## src/rtl/ram_arbiter.sv

```systemverilog
// ram_arbiter: shares one RAM port between a clock-divided CPU and a loader/debug host.
// Defining ARB_CPU_PAUSE_EN adds a cpu_pause input that freezes CPU ticks while host traffic continues.

module ram_arbiter #(
  parameter int CPU_DIV = 25,
  parameter int RAM_LAT = 2
) (
  input  logic        sys_clock,
  input  logic        reset,
`ifdef ARB_CPU_PAUSE_EN
  input  logic        cpu_pause,
`endif
  input  logic [15:0] cpu_addr,
  input  logic [7:0]  cpu_dout,
  input  logic        cpu_we,
  input  logic        cpu_ram_cs,
  output logic        cpu_clken,
  input  logic        host_req,
  input  logic        host_we,
  input  logic [15:0] host_addr,
  input  logic [7:0]  host_din,
  output logic [7:0]  host_dout,
  output logic        host_ack,
  output logic [15:0] ram_addr,
  output logic [7:0]  ram_din,
  input  logic [7:0]  ram_dout,
  output logic        ram_rd,
  output logic        ram_wr
);

  typedef enum logic [1:0] {
    IDLE      = 2'd0,
    HOST_ACC  = 2'd1,
    HOST_DONE = 2'd2
  } state_t;

  localparam logic [7:0] CNT_MAX = 8'(CPU_DIV - 1);
  localparam logic [7:0] LAT_MAX = 8'(RAM_LAT - 1);

  state_t      state_q, state_d;
  logic [7:0]  cnt_q, cnt_d;
  logic [7:0]  lat_q, lat_d;
  logic        granted_q, granted_d;
  logic        hwe_q, hwe_d;
  logic [15:0] haddr_q, haddr_d;
  logic [7:0]  hdin_q, hdin_d;
  logic [7:0]  hdout_q, hdout_d;
  logic        pause_s, cnt_max_s, tick_s, grant_s;

`ifdef ARB_CPU_PAUSE_EN
  assign pause_s = cpu_pause;
`else
  assign pause_s = 1'b0;
`endif

  // Tick and grant decisions; granted_q limits the host to one access per CPU tick unless paused
  always_comb begin
    cnt_max_s = (cnt_q == CNT_MAX);
    tick_s    = (state_q == IDLE) && cnt_max_s && !pause_s;
    grant_s   = (state_q == IDLE) && host_req && (pause_s || (!cnt_max_s && !granted_q));
  end

  // Divider: saturates at CNT_MAX outside IDLE so a delayed tick fires on the next IDLE cycle
  always_comb begin
    cnt_d = cnt_q;
    if (cnt_max_s) begin
      if (tick_s) begin
        cnt_d = 8'd0;
      end else begin
        cnt_d = cnt_q;
      end
    end else begin
      cnt_d = cnt_q + 8'd1;
    end
  end

  // Next-state logic, host request latching and read-data capture
  always_comb begin
    state_d   = state_q;
    lat_d     = lat_q;
    granted_d = granted_q;
    hwe_d     = hwe_q;
    haddr_d   = haddr_q;
    hdin_d    = hdin_q;
    hdout_d   = hdout_q;
    if (tick_s) begin
      granted_d = 1'b0;
    end else if (grant_s) begin
      granted_d = 1'b1;
    end else begin
      granted_d = granted_q;
    end
    case (state_q)
      IDLE: begin
        if (grant_s) begin
          state_d = HOST_ACC;
          lat_d   = 8'd0;
          hwe_d   = host_we;
          haddr_d = host_addr;
          hdin_d  = host_din;
        end else begin
          state_d = IDLE;
        end
      end
      HOST_ACC: begin
        if (lat_q == LAT_MAX) begin
          state_d = HOST_DONE;
          if (!hwe_q) begin
            hdout_d = ram_dout;
          end else begin
            hdout_d = hdout_q;
          end
        end else begin
          lat_d = lat_q + 8'd1;
        end
      end
      HOST_DONE: begin
        state_d = IDLE;
      end
      default: begin
        state_d = IDLE;
      end
    endcase
  end

  // RAM port mux: host owns the bus only while an access is in flight
  always_comb begin
    ram_addr = cpu_addr;
    ram_din  = cpu_dout;
    ram_rd   = cpu_ram_cs;
    ram_wr   = cpu_we & cpu_ram_cs & tick_s;
    if (state_q == HOST_ACC) begin
      ram_addr = haddr_q;
      ram_din  = hdin_q;
      ram_rd   = !hwe_q;
      ram_wr   = hwe_q;
    end else begin
      ram_addr = cpu_addr;
    end
  end

  assign cpu_clken = tick_s;
  assign host_ack  = (state_q == HOST_DONE);
  assign host_dout = hdout_q;

  // State registers; reset aborts any host access immediately
  always_ff @(posedge sys_clock or posedge reset) begin
    if (reset) begin
      state_q   <= IDLE;
      cnt_q     <= 8'd0;
      lat_q     <= 8'd0;
      granted_q <= 1'b0;
      hwe_q     <= 1'b0;
      haddr_q   <= 16'h0000;
      hdin_q    <= 8'h00;
      hdout_q   <= 8'h00;
    end else begin
      state_q   <= state_d;
      cnt_q     <= cnt_d;
      lat_q     <= lat_d;
      granted_q <= granted_d;
      hwe_q     <= hwe_d;
      haddr_q   <= haddr_d;
      hdin_q    <= hdin_d;
      hdout_q   <= hdout_d;
    end
  end

endmodule

```

## config.mk

```make
export PLATFORM = asap7
export DESIGN_NAME = ram_arbiter
export DESIGN_NICKNAME = d
export VERILOG_FILES = /design/src/rtl/ram_arbiter.sv
export SDC_FILE = /design/constraint.sdc
export NUM_CORES = 1
export LEC_CHECK = 0
export CAP_MARGIN = 20
export CORE_MARGIN = 0.75
export CORE_UTILIZATION = 60
export CORNER = BC
export DETAILED_ROUTE_END_ITERATION = 8
export DONT_BUFFER_PORTS = 1
export PLACE_DENSITY = 0.87
export RECOVER_POWER = 50
export SLEW_MARGIN = 20
export SYNTH_ARGS = -nofsm -noshare
export SYNTH_HDL_FRONTEND = slang
export SYNTH_SLANG_ARGS = --single-unit
```

## constraint.sdc

```tcl
# times in ps, capacitances in fF
create_clock -name sys_clock -period 220 [get_ports sys_clock]
set_input_delay 11 -clock sys_clock [delete_from_list [all_inputs] [get_ports sys_clock]]
set_output_delay 11 -clock sys_clock [all_outputs]
set_load 5 [all_outputs]
```

==> flow_metrics.env <==
export IMPL_status="completed"
export IMPL_slew_headroom_pct=46.84
export IMPL_path_clk_slew_ps=34
export IMPL_finalSetupViolations=0
export IMPL_die_width_um=9.683
export IMPL_cp_end_kind="output port"
export IMPL_track_usage_pct=12.44
export IMPL_arrival_ps=200
export IMPL_first_iter_violations=79
export IMPL_tightestPinTransition_ps=170.1
export IMPL_max_cap_viol_count=0
export IMPL_min_period_ps=210.7
export IMPL_busiest_layer="M3"
export IMPL_num_vias=3350
export IMPL_utilization_pct=79.93
export IMPL_whs_ps=3.113
export IMPL_ys_async_sr_fraction_pct=100.0
export IMPL_grt_max_degree=53
export IMPL_antenna_cells=0
export IMPL_area_delta_synth_final_pct=31.39
export IMPL_first_pass_iters=3
export IMPL_worstSkewPairLatency_ps=42
export IMPL_gr_usage_m2_pct=23.99
export IMPL_cp_start_kind="flop"
export IMPL_yosysMostFrequentCell="AO21x1"
export IMPL_dieArea_um2=93.76
export IMPL_synth_top_cell_by_area="DFFASRHQNx1"
export IMPL_nNetsFinal=517
export IMPL_synth_common_cells="AO21x1, DFFASRHQNx1, INVx1"
export IMPL_gr_total_overflow=0
export IMPL_power_leakage_uw=0.03154
export IMPL_path_class="flop to output port"
export IMPL_synthCells=294
export IMPL_hpwl_um=564.4
export IMPL_slew_violations=0
export IMPL_critPathMaxFanout=7
export IMPL_clock_sinks=52
export IMPL_port_buffers=0
export IMPL_num_rows=30
export IMPL_start_util_pct=60.84
export IMPL_critPathRequiredTime_ps=209
export IMPL_wire_per_inst_um=1.742
export IMPL_numCtsBuffers=5
export IMPL_ioPinCount=98
export IMPL_syn_area_per_cell_um2=0.1367
export IMPL_irDropWorstVdd_v=0.003590
export IMPL_first_global_vias=3373
export IMPL_grt_use_m3_pct=28.56
export IMPL_yosys_area_top_type_share_pct=49.06
export IMPL_fin_crit_sh_pct=95.79
export IMPL_die_h_um=9.683
export IMPL_vias_per_cell=6.492
export IMPL_cts_tree="done"
export IMPL_syn_area_um2=40.18
export IMPL_ant_nets=0
export IMPL_finalClockSkew_ps=4.360
export IMPL_synth_area_leaders="DFFASRHQNx1, AO21x1, OA21x2"
export IMPL_grt_first_pass_wirelength_mm=1.456
export IMPL_h_tree_depth=2
export IMPL_setup_tns_ps=0
export IMPL_drive_gt1_share_pct=40.13
export IMPL_synth_seq_cells=52
export IMPL_use_m4_pct=2.480
export IMPL_hp_class="primary input to flop"
export IMPL_yosys_cell_types_count=29
export IMPL_core_area_um2=66.05
export IMPL_gp_congestion=0.5590
export IMPL_post_route_drc_count=0
export IMPL_ys_seq_area_share_pct=49.06
export IMPL_cts_path_max_buffers=2
export IMPL_pwr_density_cell_nw_per_um2=8233
export IMPL_ys_warn_count=1
export IMPL_fmax_mhz=4745
export IMPL_routed_wirelength_um=899
export IMPL_finalHoldViolations=0
export IMPL_rsz0062_at_grt="false"
export IMPL_root_buffer="BUFx2"
export IMPL_ys_flop_type="DFFASRHQNx1"
[flip-flops by register name, summed over array words and instances, names as in the netlist]
signal,count
cnt_q,8
granted_q,1
haddr_q,16
hdin_q,8
host_dout,8
hwe_q,1
lat_q,8
state_q,2
[where the power goes]
part / switching [uW] / internal (uW)
combinational: 22.9 / 20.9
sequential: 0 / 205
clock: 110 / 74.8
[kinds of logic (layout without fill, tap and decap cells)]
family / after synthesis / in the layout / synth area share [%]
buffers and inverters: 67 / 178 / 8.853
and+or+nand+nor: 62 / 62 / 14.55
AOI/OAI and AO/OA: 107 / 107 / 25.44
other: 1 / 52 / 0.1089
DFF: 52 / 52 / 49.06
xor gates and xnor gates: 5 / 5 / 1.996
[layout make-up]
type                            instances  area [um^2]
Tap cell                               60        1.750
Tie cell                               52        2.274
Fill cell                             302        13.25
Multi-Input combinational cell        174        16.94
Clock buffer                            7       0.7144
Sequential cell                        52        19.71
Clock inverter                          1      0.07290
Timing Repair Buffer                  121        9.185
Inverter                               49        2.143
[timing repair]
action | 4_1_cts | 5_1_grt
gates resized for setup | 1 | 1
setup buffers | 2 | 6
hold buffers | 101 | 1
hold endpoints to repair | 86 | 1
setup endpoints to repair | 23 | 10
[through the flow]
stage,power (uW),instances,area (um^2),setup WS (ps)
4_1_cts,435.1,509,52.17,1.354
3_3_place_gp,227.9,398,43.83,36.21
5_1_grt,447.5,516,52.79,2.205
2_1_floorplan,226.5,345,42.41,40.09
6_report,434.6,516,52.79,9.268
3_5_place_dp,228.0,398,43.83,31.91
[worst max-delay path: stages, from the launching register on]
cell	delay, ps
DFFASRHQNx1	66
AND2x2	23
AND4x2	34
AO32x1	33
[layer usage]
metal / routed length (um) / part of all wire, %
M2: 253 / 28
M3: 484 / 54
M4: 105 / 12
M5: 56 / 6.2
M6: 0 / 0
M7: 0 / 0
[final timing paths]
check	slack, ps	from	end	depth (start not counted)
worst max-delay path	9	state_q[1]	ram_wr	3
worst min register to register	39	granted_q	granted_q	1
worst max register to register	16	lat_q[4]	host_dout[7]	5
worst min-delay path	3	ram_dout[0]	host_dout[0]	4
max in group asynchronous	156	reset	granted_q	4
min in group asynchronous	25	reset	host_dout[4]	4
[placed cells by master (no fill, tap or decap), types with 3 or more instances in the layout]
cell and count:
BUFx2 109, AO21x1 62, DFFASRHQNx1 52, TIEHIx1 52, INVx1 49, OA21x2 34
AND3x1 30, BUFx3 15, AND2x2 8, OR3x1 5, OAI21x1 5, AND4x1 4
OR4x1 3, XOR2x2 3, NOR2x1 3
(Power assumes the default switching activity.)
